$ cat config.mk
export PLATFORM = ihp-sg13g2
export DESIGN_NAME = wb_tgt_regfile_flat
export DESIGN_NICKNAME = d
export VERILOG_FILES = /design/src/rtl/wb_tgt_pkg.sv /design/src/rtl/wb_tgt_regfile_if.sv /design/src/rtl/wb_tgt_rsp_pipe.sv /design/src/rtl/wb_tgt_regfile.sv /design/src/flat_wrapper.sv
export SDC_FILE = /design/constraint.sdc
export NUM_CORES = 1
export LEC_CHECK = 0
export BUFFER_PORTS_ARGS = -buffer_cell sg13g2_buf_2
export CAP_MARGIN = 40
export CORE_MARGIN = 20
export CORE_UTILIZATION = 62
export CTS_BUF_LIST = sg13g2_buf_8
export DETAILED_ROUTE_END_ITERATION = 10
export GPL_TIMING_DRIVEN = 1
export PLACE_DENSITY = 0.88
export SETUP_SLACK_MARGIN = 0.05
export SYNTH_ARGS = -nofsm -noshare
export SYNTH_HDL_FRONTEND = slang
export SYNTH_SLANG_ARGS = --single-unit
$ cat constraint.sdc
create_clock -name clk_i -period 1.55 [get_ports clk_i]
set_clock_uncertainty 0.15 [all_clocks]
set_input_delay 0.2325 -clock clk_i [delete_from_list [all_inputs] [get_ports clk_i]]
set_output_delay 0.2325 -clock clk_i [all_outputs]
set_load 0.01 [all_outputs]
$ cat src/rtl/wb_tgt_pkg.sv
// Shared types and helpers for the pipelined Wishbone register-file target.
// Data, select and read-tag widths live here because the response record is built from them.
package wb_tgt_pkg;

  localparam int LATENCY_MAX = 8;
  localparam int DAT_WIDTH   = 16;
  localparam int SEL_WIDTH   = 2;
  localparam int TGRD_WIDTH  = 1;
  localparam int LANE_W      = DAT_WIDTH / SEL_WIDTH;

  typedef struct packed {
    logic                  vld;
    logic                  err;
    logic [DAT_WIDTH-1:0]  dat;
    logic [TGRD_WIDTH-1:0] tgd;
  } rsp_t;

  // Expands each byte select into a full lane of ones.
  function automatic logic [DAT_WIDTH-1:0] sel2mask(input logic [SEL_WIDTH-1:0] sel);
    logic [DAT_WIDTH-1:0] m;
    m = '0;
    for (int i = 0; i < SEL_WIDTH; i++) begin
      m[i*LANE_W +: LANE_W] = {LANE_W{sel[i]}};
    end
    return m;
  endfunction

endpackage

$ cat src/rtl/wb_tgt_regfile_if.sv
// Pipelined Wishbone bus bundle, named from the target's point of view.
// The initiator side uses the master modport, the register file uses slave.
interface wb_tgt_regfile_if
  import wb_tgt_pkg::*;
#(
  parameter int ADR_WIDTH  = 4,
  parameter int TGWD_WIDTH = 1
);

  logic                  cyc_i;
  logic                  stb_i;
  logic                  we_i;
  logic                  lock_i;
  logic [SEL_WIDTH-1:0]  sel_i;
  logic [ADR_WIDTH-1:0]  adr_i;
  logic [DAT_WIDTH-1:0]  dat_i;
  logic [TGWD_WIDTH-1:0] tgd_i;
  logic                  ack_o;
  logic                  err_o;
  logic                  rty_o;
  logic                  stall_o;
  logic [DAT_WIDTH-1:0]  dat_o;
  logic [TGRD_WIDTH-1:0] tgd_o;

  modport master (
    output cyc_i, stb_i, we_i, lock_i, sel_i, adr_i, dat_i, tgd_i,
    input  ack_o, err_o, rty_o, stall_o, dat_o, tgd_o
  );

  modport slave (
    input  cyc_i, stb_i, we_i, lock_i, sel_i, adr_i, dat_i, tgd_i,
    output ack_o, err_o, rty_o, stall_o, dat_o, tgd_o
  );

endinterface

$ cat src/rtl/wb_tgt_rsp_pipe.sv
// Fixed-latency response delay line; the last stage is the bus response.
// A flush empties every stage at the next edge and masks the current output.
module wb_tgt_rsp_pipe
  import wb_tgt_pkg::*;
#(
  parameter int LATENCY = 3
) (
  input  logic                  clk_i,
  input  logic                  rst_n_i,
  input  logic                  flush_i,
  input  rsp_t                  rsp_i,
  output logic                  vld_o,
  output logic                  ack_o,
  output logic                  err_o,
  output logic [DAT_WIDTH-1:0]  dat_o,
  output logic [TGRD_WIDTH-1:0] tgd_o
);

  rsp_t stg_q [LATENCY];
  rsp_t out_s;

  always_ff @(posedge clk_i or negedge rst_n_i) begin
    if (!rst_n_i) begin
      for (int i = 0; i < LATENCY; i++) stg_q[i] <= '0;
    end else if (flush_i) begin
      for (int i = 0; i < LATENCY; i++) stg_q[i] <= '0;
    end else begin
      stg_q[0] <= rsp_i;
      for (int i = 1; i < LATENCY; i++) stg_q[i] <= stg_q[i-1];
    end
  end

  // Output stage: a dropped cycle must not see the response sitting in the last stage.
  assign out_s = stg_q[LATENCY-1];
  assign vld_o = out_s.vld & ~flush_i;
  assign ack_o = vld_o & ~out_s.err;
  assign err_o = vld_o & out_s.err;
  assign dat_o = ack_o ? out_s.dat : '0;
  assign tgd_o = ack_o ? out_s.tgd : '0;

endmodule

$ cat src/rtl/wb_tgt_regfile.sv
// Pipelined Wishbone target: byte-selectable register file with fixed response
// latency, throttled by an outstanding-request budget.
module wb_tgt_regfile
  import wb_tgt_pkg::*;
#(
  parameter int ADR_WIDTH  = 4,
  parameter int WORDS      = 12,
  parameter int TGWD_WIDTH = 1,
  parameter int LATENCY    = 3,
  parameter int MAX_OUT    = 2
) (
  input  logic           clk_i,
  input  logic           async_rst_n_i,
  wb_tgt_regfile_if.slave bus
);

  localparam int CNT_W = $clog2(MAX_OUT + 1);

  logic [DAT_WIDTH-1:0]  mem_q [WORDS];
  logic [TGWD_WIDTH-1:0] tag_q [WORDS];
  logic [CNT_W-1:0]      out_cnt_q, out_cnt_d;
  logic [ADR_WIDTH-1:0]  idx;
  logic [DAT_WIDTH-1:0]  wmask;
  logic                  in_range, stall, accept, wr_en, rsp_done;
  rsp_t                  rsp_in;
  logic                  unused_lock;

  assign unused_lock = bus.lock_i;

  assign idx      = bus.adr_i;
  assign in_range = ({1'b0, bus.adr_i} < (ADR_WIDTH+1)'(WORDS));
  assign stall    = bus.cyc_i & (out_cnt_q == CNT_W'(MAX_OUT));
  assign accept   = bus.cyc_i & bus.stb_i & ~stall;
  assign wr_en    = accept & bus.we_i & in_range;
  assign wmask    = sel2mask(bus.sel_i);

  always_ff @(posedge clk_i or negedge async_rst_n_i) begin
    if (!async_rst_n_i) begin
      for (int i = 0; i < WORDS; i++) begin
        mem_q[i] <= '0;
        tag_q[i] <= '0;
      end
    end else if (wr_en) begin
      mem_q[idx] <= (mem_q[idx] & ~wmask) | (bus.dat_i & wmask);
      tag_q[idx] <= bus.tgd_i;
    end
  end

  // Read data is captured at accept so a later write cannot alter an in-flight response.
  always_comb begin
    rsp_in     = '0;
    rsp_in.vld = accept;
    rsp_in.err = ~in_range;
    if (!bus.we_i && in_range) begin
      rsp_in.dat = mem_q[idx];
      rsp_in.tgd = TGRD_WIDTH'(tag_q[idx]);
    end
  end

  always_comb begin
    out_cnt_d = out_cnt_q;
    if (!bus.cyc_i) begin
      out_cnt_d = '0;
    end else begin
      case ({accept, rsp_done})
        2'b10:   out_cnt_d = out_cnt_q + CNT_W'(1);
        2'b01:   out_cnt_d = out_cnt_q - CNT_W'(1);
        default: out_cnt_d = out_cnt_q;
      endcase
    end
  end

  always_ff @(posedge clk_i or negedge async_rst_n_i) begin
    if (!async_rst_n_i) out_cnt_q <= '0;
    else                out_cnt_q <= out_cnt_d;
  end

  wb_tgt_rsp_pipe #(.LATENCY(LATENCY)) u_rsp_pipe (
    .clk_i   (clk_i),
    .rst_n_i (async_rst_n_i),
    .flush_i (~bus.cyc_i),
    .rsp_i   (rsp_in),
    .vld_o   (rsp_done),
    .ack_o   (bus.ack_o),
    .err_o   (bus.err_o),
    .dat_o   (bus.dat_o),
    .tgd_o   (bus.tgd_o)
  );

  assign bus.rty_o   = 1'b0;
  assign bus.stall_o = stall;

endmodule

$ cat src/flat_wrapper.sv
// flat-port wrapper written by rule: the top's interface ports become plain ports
module wb_tgt_regfile_flat import wb_tgt_pkg::*;
#(
  parameter int ADR_WIDTH  = 4,
  parameter int WORDS      = 12,
  parameter int TGWD_WIDTH = 1,
  parameter int LATENCY    = 3,
  parameter int MAX_OUT    = 2
)
  (clk_i, async_rst_n_i, bus_cyc_i, bus_stb_i, bus_we_i, bus_lock_i, bus_sel_i, bus_adr_i, bus_dat_i, bus_tgd_i, bus_ack_o, bus_err_o, bus_rty_o, bus_stall_o, bus_dat_o, bus_tgd_o);
  wb_tgt_regfile_if #(.ADR_WIDTH(ADR_WIDTH), .TGWD_WIDTH(TGWD_WIDTH)) bus_i ();
  input  logic clk_i;
  input  logic async_rst_n_i;
  input wire logic [$bits(bus_i.cyc_i)-1:0] bus_cyc_i;
  input wire logic [$bits(bus_i.stb_i)-1:0] bus_stb_i;
  input wire logic [$bits(bus_i.we_i)-1:0] bus_we_i;
  input wire logic [$bits(bus_i.lock_i)-1:0] bus_lock_i;
  input wire logic [$bits(bus_i.sel_i)-1:0] bus_sel_i;
  input wire logic [$bits(bus_i.adr_i)-1:0] bus_adr_i;
  input wire logic [$bits(bus_i.dat_i)-1:0] bus_dat_i;
  input wire logic [$bits(bus_i.tgd_i)-1:0] bus_tgd_i;
  output wire logic [$bits(bus_i.ack_o)-1:0] bus_ack_o;
  output wire logic [$bits(bus_i.err_o)-1:0] bus_err_o;
  output wire logic [$bits(bus_i.rty_o)-1:0] bus_rty_o;
  output wire logic [$bits(bus_i.stall_o)-1:0] bus_stall_o;
  output wire logic [$bits(bus_i.dat_o)-1:0] bus_dat_o;
  output wire logic [$bits(bus_i.tgd_o)-1:0] bus_tgd_o;
  assign bus_i.cyc_i = bus_cyc_i;
  assign bus_i.stb_i = bus_stb_i;
  assign bus_i.we_i = bus_we_i;
  assign bus_i.lock_i = bus_lock_i;
  assign bus_i.sel_i = bus_sel_i;
  assign bus_i.adr_i = bus_adr_i;
  assign bus_i.dat_i = bus_dat_i;
  assign bus_i.tgd_i = bus_tgd_i;
  assign bus_ack_o = bus_i.ack_o;
  assign bus_err_o = bus_i.err_o;
  assign bus_rty_o = bus_i.rty_o;
  assign bus_stall_o = bus_i.stall_o;
  assign bus_dat_o = bus_i.dat_o;
  assign bus_tgd_o = bus_i.tgd_o;
  wb_tgt_regfile #(.ADR_WIDTH(ADR_WIDTH), .WORDS(WORDS), .TGWD_WIDTH(TGWD_WIDTH), .LATENCY(LATENCY), .MAX_OUT(MAX_OUT)) u_core (.clk_i(clk_i), .async_rst_n_i(async_rst_n_i), .bus(bus_i));
endmodule
Yosys cells after proc, flatten, opt, wreduce, memory -nomap -nowiden. Cells that the tools add are included.

Bitwise gates (word level): 16. Reduce and logical (&&, ||, !) cells: 3. Equality and inequality tests: 4. $lt $le $gt $ge: 3. Muxes and demuxes: 18. Add/sub/neg operators: 2.

Operators by type and width (number): bitwise mux 192 bit (1); binary-select mux 16 bit (select 4 bit) (1); demux 16 bit (select 4 bit) (1); 2-to-1 mux 16 bit (4); 2-to-1 mux 57 bit (1); bitwise AND 16 bit (2); 2-to-1 mux 17 bit (1); inverter 16 bit (1); OR 16 bit (1); bitwise mux 12 bit (1); bitwise AND 1 bit (8); greater-or-equal comparator 5 bit (second input constant) (1); less-than comparator 5 x 1 -> 1 bit (second input constant) (1); inverter 4 -> 5 bit (1); binary-select mux 1 bit (select 4 bit) (1); demux 1 bit (select 4 bit) (1); == test 2 bit (second input constant) (2); less-than comparator 4 bit (second input constant) (1); 2-to-1 mux 1 bit (4); case mux 2 bit (2 select lines) (1); inequality test 3 x 1 -> 1 bit (second input constant) (1); inverter 1 bit (3); adder 2 x 1 -> 2 bit (second input constant) (1); == test 2 x 1 -> 1 bit (second input constant) (1); 4 further kinds (5).

Word-level logic and storage cells: 83. Flip-flop bits (word level): 263. Output and inout bits: 21.

Depth between registers and ports, before layout. Gate-level depths: netlist (run 1).

Depth in word-level cells: 7. Gate-level depth with buffers: 9. Depth with buffers taken out: 4.

By module. From an unflattened synthesis (run 1), not the netlist that was laid out.

Cells, all modules: 962. Area, all modules: 23439.6 um^2.

Modules (own cells, without submodules): wb_tgt_regfile (area an instance 19785.4 um^2, cells an instance 818, instances 1); wb_tgt_rsp_pipe (area an instance 3654.2 um^2, cells an instance 144, instances 1).

Worst setup path after synthesis (run 1). OpenSTA, ideal clock, no wires.

Path type: input-to-reg. Start: in bus_cyc_i. End: reg u_core.mem_q[149] in the netlist's numbering. Arrival time: 1061 ps. Stages: 9. Required time: 1278 ps. Setup time: 122 ps. Path slack: 217 ps. Path through: buf_8 -> nand2_2 -> buf_4 -> or4_1 -> buf_4 -> nor2_2 -> buf_8 -> buf_16 -> mux2_1.

Word-level cells in the longest chain between the ends: 5. Elaborated cells on any way between the ends: 6. Classes of those cells: bitwise (6).

RTL lines: start: declaration (line flat_wrapper.sv:14) `input wire logic [$bits(bus_i.cyc_i)-1:0] bus_cyc_i;`; bitwise AND 1 bit (line wb_tgt_regfile.sv:32) `assign stall = bus.cyc_i & (out_cnt_q == CNT_W'(MAX_OUT));`; inverter 1 bit (line wb_tgt_regfile.sv:33) `assign accept = bus.cyc_i & bus.stb_i & ~stall;`; bitwise AND 1 bit (*) (line wb_tgt_regfile.sv:33); bitwise AND 1 bit (*) (2 in series) (line wb_tgt_regfile.sv:34) `assign wr_en = accept & bus.we_i & in_range;`; end signal: indexed assignment (line wb_tgt_regfile.sv:44) `mem_q[idx] <= (mem_q[idx] & ~wmask) | (bus.dat_i & wmask);`; end: declaration (line wb_tgt_regfile.sv:19) `logic [DAT_WIDTH-1:0] mem_q [WORDS];`.

Mark *: on every way between the ends. The rest lies on a longest branch, timed or not. A chain may end at the register's enable or synchronous reset.

Worst setup path in the final report (run 1).
Start: reg u_core.out_cnt_q[0]. End: reg u_core.mem_q[128] in the netlist's numbering.

Word-level cells in the longest chain between the ends: 6.

RTL lines: start: declaration (line wb_tgt_regfile.sv:21) `logic [CNT_W-1:0] out_cnt_q, out_cnt_d;`; start signal: assignment (line wb_tgt_regfile.sv:75) `else out_cnt_q <= out_cnt_d;`; == test 2 bit (line wb_tgt_regfile.sv:32); bitwise AND 1 bit (line wb_tgt_regfile.sv:32); inverter 1 bit (line wb_tgt_regfile.sv:33); bitwise AND 1 bit (line wb_tgt_regfile.sv:33); bitwise AND 1 bit (2 in series) (line wb_tgt_regfile.sv:34).

No other way between the ends.

==> results of run 1 <==
[worst paths after layout]
path | startpoint | endpoint | slack (ns) | cells after the start
max | u_core.out_cnt_q[0]$_DFFE_PN0P_ | u_core.mem_q[128]$_DFFE_PN0P_ | 0.09 | 5
min | u_core.u_rsp_pipe.stg_q[21]$_DFF_PN0_ | u_core.u_rsp_pipe.out_s[2]$_DFF_PN0_ | 0.11 | 1
max reg2reg | u_core.out_cnt_q[0]$_DFFE_PN0P_ | u_core.mem_q[128]$_DFFE_PN0P_ | 0.09 | 5
min reg2reg | u_core.u_rsp_pipe.stg_q[21]$_DFF_PN0_ | u_core.u_rsp_pipe.out_s[2]$_DFF_PN0_ | 0.11 | 1
max in group asynchronous | async_rst_n_i | u_core.mem_q[65]$_DFFE_PN0P_ | 0.62 | 3
min in group asynchronous | async_rst_n_i | u_core.mem_q[36]$_DFFE_PN0P_ | 0.17 | 2
[power by group]
group	total, mW	internal (mW)	switching, mW
clock network	4.01	2.33	1.68
registers	10.7	10.4	0.323
logic	1.52	0.775	0.744
[per-stage QoR]
step                      hold WS [ns]  cell area, um2  power [mW]  instances
after CTS                     0.000716           23900        16.2       1152
after global placement           0.100           22800        12.1       1102
after floorplan                 0.0990           21900        11.7        940
after detailed placement         0.101           22800        12.3       1102
final                            0.110           24100        16.2       1158
after global routing             0.104           24100        16.7       1158
[state kept, by name, summed over array words and instances (netlist names)]
signal,cells
u_core.tag_q,12
u_core.mem_q,192
u_core.u_rsp_pipe.stg_q,38
u_core.out_cnt_q,2
u_core.u_rsp_pipe.out_s,19
[layout make-up]
type                       instances  share of cell area (%)
clock inverter                     1                  0.0226
timing repair buffer             244                    9.73
clock buffer                      49                    4.80
inverter                          18                   0.407
tie                                1                  0.0302
multi-input combinational        582                    31.5
sequential                       263                    53.6
[synthesized netlist by cell type]
cell type,count,area (um2)
sg13g2_dfrbpq_1,263,12900
sg13g2_a21oi_1,160,1450
sg13g2_nor2_1,130,943
sg13g2_mux2_1,93,1690
sg13g2_and2_1,75,680
sg13g2_mux4_1,51,1940
sg13g2_buf_8,31,731
sg13g2_buf_2,20,181
sg13g2_inv_1,18,98.0
sg13g2_a22oi_1,17,184
sg13g2_a21o_1,16,203
sg13g2_buf_1,11,79.8
sg13g2_buf_16,7,318
sg13g2_buf_4,7,102
sg13g2_nor2_2,7,76.2
sg13g2_nor4_1,7,76.2
sg13g2_nor2b_1,5,45.4
sg13g2_nand2_1,3,21.8
sg13g2_nand2b_1,3,27.2
sg13g2_and3_1,2,25.4
sg13g2_nand3b_1,2,25.4
sg13g2_o21ai_1,2,18.1
sg13g2_or2_1,2,18.1
sg13g2_xnor2_1,2,29.0
sg13g2_nand2_2,1,10.9
sg13g2_nor3_1,1,9.07
sg13g2_nor4_2,1,21.8
sg13g2_or4_1,1,14.5
sg13g2_tielo,1,7.26
sg13g2_xor2_1,1,14.5
[routing by layer]
metal	track usage, %	share of wire (%)	vias up
Metal4	0.833	4.9	0
Metal5	0	0	-
Metal1	-	-	3992
Metal2	25.9	54	3905
Metal3	14.4	41	276
[logic make-up (layout without fill, tap and decap cells)]
group                     count (synthesis)  in the layout  share of synthesized area (%)
xor gates and xnor gates                  3              3                          0.199
DFF                                     263            263                           58.8
buffers and inverters                    94            312                           6.88
other                                     1              1                         0.0331
and+or+nand+nor                         240            240                           9.10
AOI/OAI and AO/OA                       195            195                           8.47
muxes                                   144            144                           16.6
[timing repair]
item,in CTS,in global routing
pin swaps,0,1
hold buffers,0,1
endpoints found under the setup margin,45,56
setup buffers,0,5
endpoints found under the hold margin,0,3
resized for setup,6,14
[worst register-to-register path, delay by kind of cell (launching register included)]
family        cells  stage delay [ns]
mux               1             0.18
flops             1             0.23
simple gates      3             0.59
buf+inv           1             0.19
==> out/summary.log, run 1 <==
INFO  status         outcome=completed
INFO  timing         period_share=93.9%
INFO  clock_network  clock_sink_count=263
INFO  die            num_io_pins=50
INFO  pwr            pwr_density_cell=675nW/um2
INFO  timing         worst-slew-pin-transition=0.256ns
INFO  critical_path  crit_slowest_cell=sg13g2_or4_1
INFO  critical_path  required=1.56ns
INFO  critical_path  critical_path.startpoint_type=flop
INFO  detailed_routing routed_metal4_length=1.94mm
INFO  timing         slew_violations=0
INFO  timing         max_freq=0.687GHz
INFO  die            die_w=228um
INFO  finish         layout_common_cells=262 x sg13g2_dfrbpq_1, 160 x sg13g2_a21oi_1, 129 x sg13g2_nor2_1, 120 x sg13g2_buf_1
INFO  clock_network  tritoncts_clock_tree=built
INFO  global_routing via_count_of_the_first_global_routing_pass=8,272
INFO  global_routing grt_overflow=0
INFO  clock_network  clk_root_buffer_cell=sg13g2_buf_8
INFO  critical_path  crit_path_end_kind=flop
INFO  global_routing grt_pass1_wl=59.8mm
INFO  timing         final_hold_viol_count=0
INFO  timing         min_period=1.46ns
INFO  timing         setup_viol=0
INFO  die            tap-cell-count=0
INFO  critical_path  worst_path_buf_inv=1
INFO  global_routing grt_antenna_before_repair=0
INFO  finish         layout-drive-gt1-share=16.1%
INFO  placed_design  place_congestion=0.487
INFO  placed_design  place_hpwl=28.7mm
INFO  finish         area_growth_from_synthesis_to_layout=9.73%
INFO  detailed_routing ant_nets=0
INFO  yosys          synth.yosys.seq_area_share=58.8%
INFO  finish         final_core_util=69.2%
INFO  detailed_routing remaining_drc_errors=0
INFO  timing         final_ws_setup=0.0946ns
INFO  critical_path  arrival=1.47ns
INFO  finish         layout.cells.most_common=sg13g2_dfrbpq_1
INFO  clock_network  clk_pin_slew_worst_paths=0.03ns
INFO  clock_network  cts-htree-levels=3
INFO  pwr            worst_ir_drop_vdd=14.7mV
INFO  job            maxCapViolCount=0
INFO  placed_design  dp_slack=-0.150ns
INFO  critical_path  critPathTopFamily=simple AND/OR/NAND/NOR gates
INFO  critical_path  setup.worst_path.class=reg -> reg
INFO  global_routing grt_start_max_net_pins=9
INFO  detailed_routing initialDrtViolationCount=556
INFO  yosys          synthesis.area=21,900um2
INFO  finish         num-fill-cells=1,354
INFO  clock_network  clock_latency=0.28ns
INFO  yosys          synthesis.instances=940
INFO  detailed_routing vias_per_cell=7.06
INFO  critical_path  worstPathCellList=nor2b_2, or4_1, nor2_2, buf_2, mux2_1
INFO  yosys          postSynthRegisterBits=263
INFO  yosys          syn_area_per_cell=23.3um2
INFO  finish         antenna_cells=0
INFO  timing         pins_over_their_fanout_limit=0
INFO  timing         worst_slew_margin_rel=89.8%
INFO  clock_network  cts_inserted_buffers=42
INFO  global_routing globalRouteTotalUtil=9.95%
INFO  worst_hold_path min_path_type=reg -> reg
INFO  finish         numnets_final=1,181
INFO  die            die_height=228um
INFO  die            coreArea=34,800um2
INFO  yosys          synth_warnings=1
INFO  critical_path  crit_path_max_incr_delay=0.31ns
INFO  placed_design  buffer_ports.inserted=47
INFO  yosys          mappedNetlistNets=969
INFO  clock_network  maximum_root_to_sink_buffer_count=3
INFO  pwr            static-leakage-power=867nW
INFO  yosys          ys_types=30
INFO  die            floorplan.die_area=52,000um2
INFO  timing         rsz0062_at_grt=no
INFO  detailed_routing finalWirelength=39.4mm
INFO  detailed_routing total_number_of_vias=8,173
INFO  finish         multi_input_comb_area=7570um2
INFO  detailed_routing detail_route.wl_per_cell=34.0um
INFO  detailed_routing drt_first_pass_iters=5
INFO  die            initial_utilization=63.1%
INFO  timing         final_setup_tns=0ns
INFO  die            row_count=49
INFO  finish         seq_area=12,900um2
INFO  detailed_routing drt-metal2-wl=21.2mm
INFO  detailed_routing route.metal3.wl=16.2mm
INFO  critical_path  critical_path_peak_fanout=5
Power figures use the tool's default switching activity.
==> run 2: changes to the inputs <==
--- a/config.mk
+++ b/config.mk
@@ -5,13 +5,13 @@
 export SDC_FILE = /design/constraint.sdc
 export NUM_CORES = 1
 export LEC_CHECK = 0
-export BUFFER_PORTS_ARGS = -buffer_cell sg13g2_buf_2
+export BUFFER_PORTS_ARGS = -buffer_cell sg13g2_buf_4
 export CAP_MARGIN = 40
 export CORE_MARGIN = 20
 export CORE_UTILIZATION = 62
 export CTS_BUF_LIST = sg13g2_buf_8
 export DETAILED_ROUTE_END_ITERATION = 10
-export GPL_TIMING_DRIVEN = 1
+export GPL_TIMING_DRIVEN = 0
 export PLACE_DENSITY = 0.88
 export SETUP_SLACK_MARGIN = 0.05
 export SYNTH_ARGS = -nofsm -noshare
==> out/summary.log, run 2 (synthesis results as in run 1) <==
INFO  clock_network  clock_sink_count=263 [unchanged]
INFO  critical_path  setup.worst_path.class=reg -> reg
INFO  clock_network  cts_inserted_buffers=42 [unchanged]
INFO  timing         worst_slew_margin_rel=88.7% [-1.1 points]
INFO  die            die_w=228um [unchanged]
INFO  die            row_count=49 [unchanged]
INFO  clock_network  clk_pin_slew_worst_paths=0.03ns [about the same]
INFO  finish         antenna_cells=0 [unchanged]
INFO  detailed_routing ant_nets=0 [unchanged]
INFO  detailed_routing remaining_drc_errors=0 [unchanged]
INFO  critical_path  crit_path_end_kind=flop
INFO  detailed_routing vias_per_cell=7.54 [+6.8%]
INFO  detailed_routing drt_first_pass_iters=5 [unchanged]
INFO  detailed_routing finalWirelength=46.6mm [+18%]
INFO  timing         pins_over_their_fanout_limit=0 [unchanged]
INFO  die            die_height=228um [unchanged]
INFO  critical_path  worstPathCellList=nor2b_2, buf_2, buf_4, nor4_2, buf_4, buf_8, buf_2, nor2_1, a21oi_1
INFO  finish         layout-drive-gt1-share=21.5% [+5.3 points]
INFO  finish         area_growth_from_synthesis_to_layout=16.1%
INFO  finish         layout_common_cells=260 x sg13g2_dfrbpq_1, 146 x sg13g2_a21oi_1, 129 x sg13g2_nor2_1, 96 x sg13g2_buf_1, 93 x sg13g2_buf_8
INFO  finish         registers.top_by_ff_count=u_core.mem_q
INFO  timing         final_ws_setup=0.0297ns [-0.0649 ns]
INFO  pwr            power.total=16.3mW [+0.62%]
INFO  critical_path  crit-reg2reg-launch=u_core.out_cnt_q[1]$_DFFE_PN0P_
INFO  timing         max_freq=0.658GHz [-4.3%]
INFO  clock_network  clk_root_buffer_cell=sg13g2_buf_8
INFO  global_routing grt_pass1_wl=67.6mm [+13%]
INFO  timing         worst-slew-pin-transition=0.283ns [+0.0273 ns]
INFO  pwr            worst_ir_drop_vdd=9.29mV [-37%]
INFO  critical_path  reg_to_reg_end=u_core.mem_q[67]$_DFFE_PN0P_
INFO  detailed_routing initialDrtViolationCount=815 [+47%]
INFO  critical_path  arrival=1.52ns [+0.05 ns]
INFO  critical_path  worstSetupPathDepth=9 [+4]
INFO  die            num_io_pins=50 [unchanged]
INFO  clock_network  cts-htree-levels=3 [unchanged]
INFO  detailed_routing total_number_of_vias=8,847 [+8.2%]
INFO  status         outcome=completed
INFO  critical_path  crit_slowest_cell=sg13g2_dfrbpq_2
INFO  global_routing grt_antenna_before_repair=0 [unchanged]
INFO  finish         largest_register_ffs=192 [unchanged]
INFO  placed_design  buffer_ports.inserted=42 [-11%]
INFO  clock_network  clock_latency=0.29ns [about the same]
INFO  clock_network  tritoncts_clock_tree=built
INFO  pwr            static-leakage-power=829nW [-4.5%]
INFO  critical_path  worst_path_buf_inv=5 [+4]
INFO  timing         final_hold_viol_count=0 [unchanged]
INFO  global_routing globalRouteTotalUtil=11.5% [+1.6 points]
INFO  placed_design  dp_slack=-1.19ns [-1.04 ns]
INFO  die            coreArea=34,800um2 [unchanged]
INFO  detailed_routing detail_route.wl_per_cell=39.7um [+17%]
INFO  finish         layout.cells.most_common=sg13g2_dfrbpq_1
INFO  critical_path  worst_setup_path_startpoint=u_core.out_cnt_q[1]$_DFFE_PN0P_
INFO  worst_hold_path min_path_type=in -> reg
INFO  global_routing grt_overflow=0 [unchanged]
INFO  die            initial_utilization=63.1% [unchanged]
INFO  pwr            pwr_density_cell=642nW/um2 [-4.9%]
INFO  timing         slew_violations=0 [unchanged]
INFO  critical_path  r2r_slack=0.03ns [-0.06 ns]
INFO  global_routing grt_start_max_net_pins=9 [unchanged]
INFO  finish         numnets_final=1,197 [+1.4%]
INFO  die            tap-cell-count=0 [unchanged]
INFO  timing         period_share=98.1% [+4.2 points]
INFO  critical_path  worst_setup_path_endpoint=u_core.mem_q[67]$_DFFE_PN0P_
INFO  placed_design  place_congestion=0.487 [-0.10%]
INFO  critical_path  crit_path_max_incr_delay=0.20ns [-0.11 ns]
INFO  critical_path  worst_r2r_path_depth=9 [+4]
INFO  timing         min_period=1.52ns [+0.0649 ns]
INFO  critical_path  critPathTopFamily=buffers and inverters
INFO  critical_path  required=1.55ns [about the same]
INFO  timing         rsz0062_at_grt=yes
INFO  timing         setup_viol=0 [unchanged]
INFO  global_routing via_count_of_the_first_global_routing_pass=8,493 [+2.7%]
INFO  critical_path  critical_path.startpoint_type=flop
INFO  critical_path  critical_path_peak_fanout=8 [+3]
INFO  clock_network  maximum_root_to_sink_buffer_count=3 [unchanged]
INFO  die            floorplan.die_area=52,000um2 [unchanged]
INFO  placed_design  place_hpwl=31.7mm [+11%]
INFO  job            maxCapViolCount=0 [unchanged]
## run 2: cell types whose count changed in the layout (fill, tap and decap cells not counted), moves of 4 or more
cell / delta
sg13g2_buf_4: +64
sg13g2_nor4_1: -4
sg13g2_a21oi_1: -14
sg13g2_buf_2: -62
sg13g2_mux2_1: -4
sg13g2_nor4_2: +4
sg13g2_buf_16: +8
sg13g2_buf_1: -24
sg13g2_a21oi_2: +14
sg13g2_mux2_2: +4
sg13g2_buf_8: +28
## run 2: per-stage QoR
step           hold WS, ns  instance area (um2)  setup TNS, ns  utilization (%)  std cells
2_1_floorplan       0.0990                21900              0                -        940
3_3_place_gp         0.100                22500        -163.51             64.8        982
3_5_place_dp         0.101                23300        -165.40             66.9       1083
4_1_cts            0.00664                25000              0             71.9       1148
5_1_grt             0.0771                25400       -0.00600             73.2       1174
6_report            0.0975                25400              0             73.2       1174
## run 2: where the power goes
group	total (mW)	internal (mW)	switching, mW
Sequential	10.7	10.4	0.341
Combinational	1.58	0.782	0.794
Clock	4.03	2.33	1.70
## run 2: worst min-delay path by stage
| stage | startpoint | endpoint | slack [ns] | cells past startpoint |
|---|---|---|---|---|
| after global placement | u_core.u_rsp_pipe.stg_q[27]$_DFF_PN0_ | u_core.u_rsp_pipe.out_s[8]$_DFF_PN0_ | 0.10 | 1 |
| after CTS | bus_tgd_i | u_core.tag_q[1]$_DFFE_PN0P_ | 0.007 | 2 |
| final | bus_stb_i | u_core.u_rsp_pipe.stg_q[56]$_DFF_PN0_ | 0.1 | 4 |
| after global routing | bus_stb_i | u_core.u_rsp_pipe.stg_q[56]$_DFF_PN0_ | 0.08 | 4 |
| after floorplan | u_core.u_rsp_pipe.stg_q[19]$_DFF_PN0_ | u_core.u_rsp_pipe.out_s[0]$_DFF_PN0_ | 0.1 | 1 |
| after detailed placement | u_core.u_rsp_pipe.stg_q[39]$_DFF_PN0_ | u_core.u_rsp_pipe.stg_q[20]$_DFF_PN0_ | 0.10 | 1 |
## run 2: layout make-up
| class | count | area, um2 |
|---|---|---|
| sequential | 263 | 12900 |
| fill | 1258 | 9310 |
| multi-input combinational | 582 | 7700 |
| timing repair buffer | 184 | 2090 |
| buffer | 76 | 1500 |
| clock buffer | 49 | 1160 |
| inverter | 18 | 98.0 |
| tie | 1 | 7.26 |
| clock inverter | 1 | 5.44 |
## run 2: what timing repair did
action	in CTS	in global routing
endpoints found under the hold margin	2	2
endpoints found under the setup margin	221	165
hold buffers	2	1
gates resized for setup	101	42
setup buffers	13	25
pin swaps	1	10
## run 2: worst reg2reg max path: stages, from the launching register on
cell and delay, ns:
sg13g2_dfrbpq_2 0.20, sg13g2_nor2b_2 0.10, sg13g2_buf_2 0.09, sg13g2_buf_4 0.12, sg13g2_nor4_2 0.19, sg13g2_buf_4 0.18
sg13g2_buf_8 0.08, sg13g2_buf_2 0.14, sg13g2_nor2_1 0.07, sg13g2_a21oi_1 0.08
## run 2: routing by layer
metal,vias up,global-route usage (%),routed length [um]
Metal1,4025,-,-
Metal2,4295,30.1,24100
Metal3,515,16.8,19000
Metal4,12,0.748,3440
Metal5,-,0,81
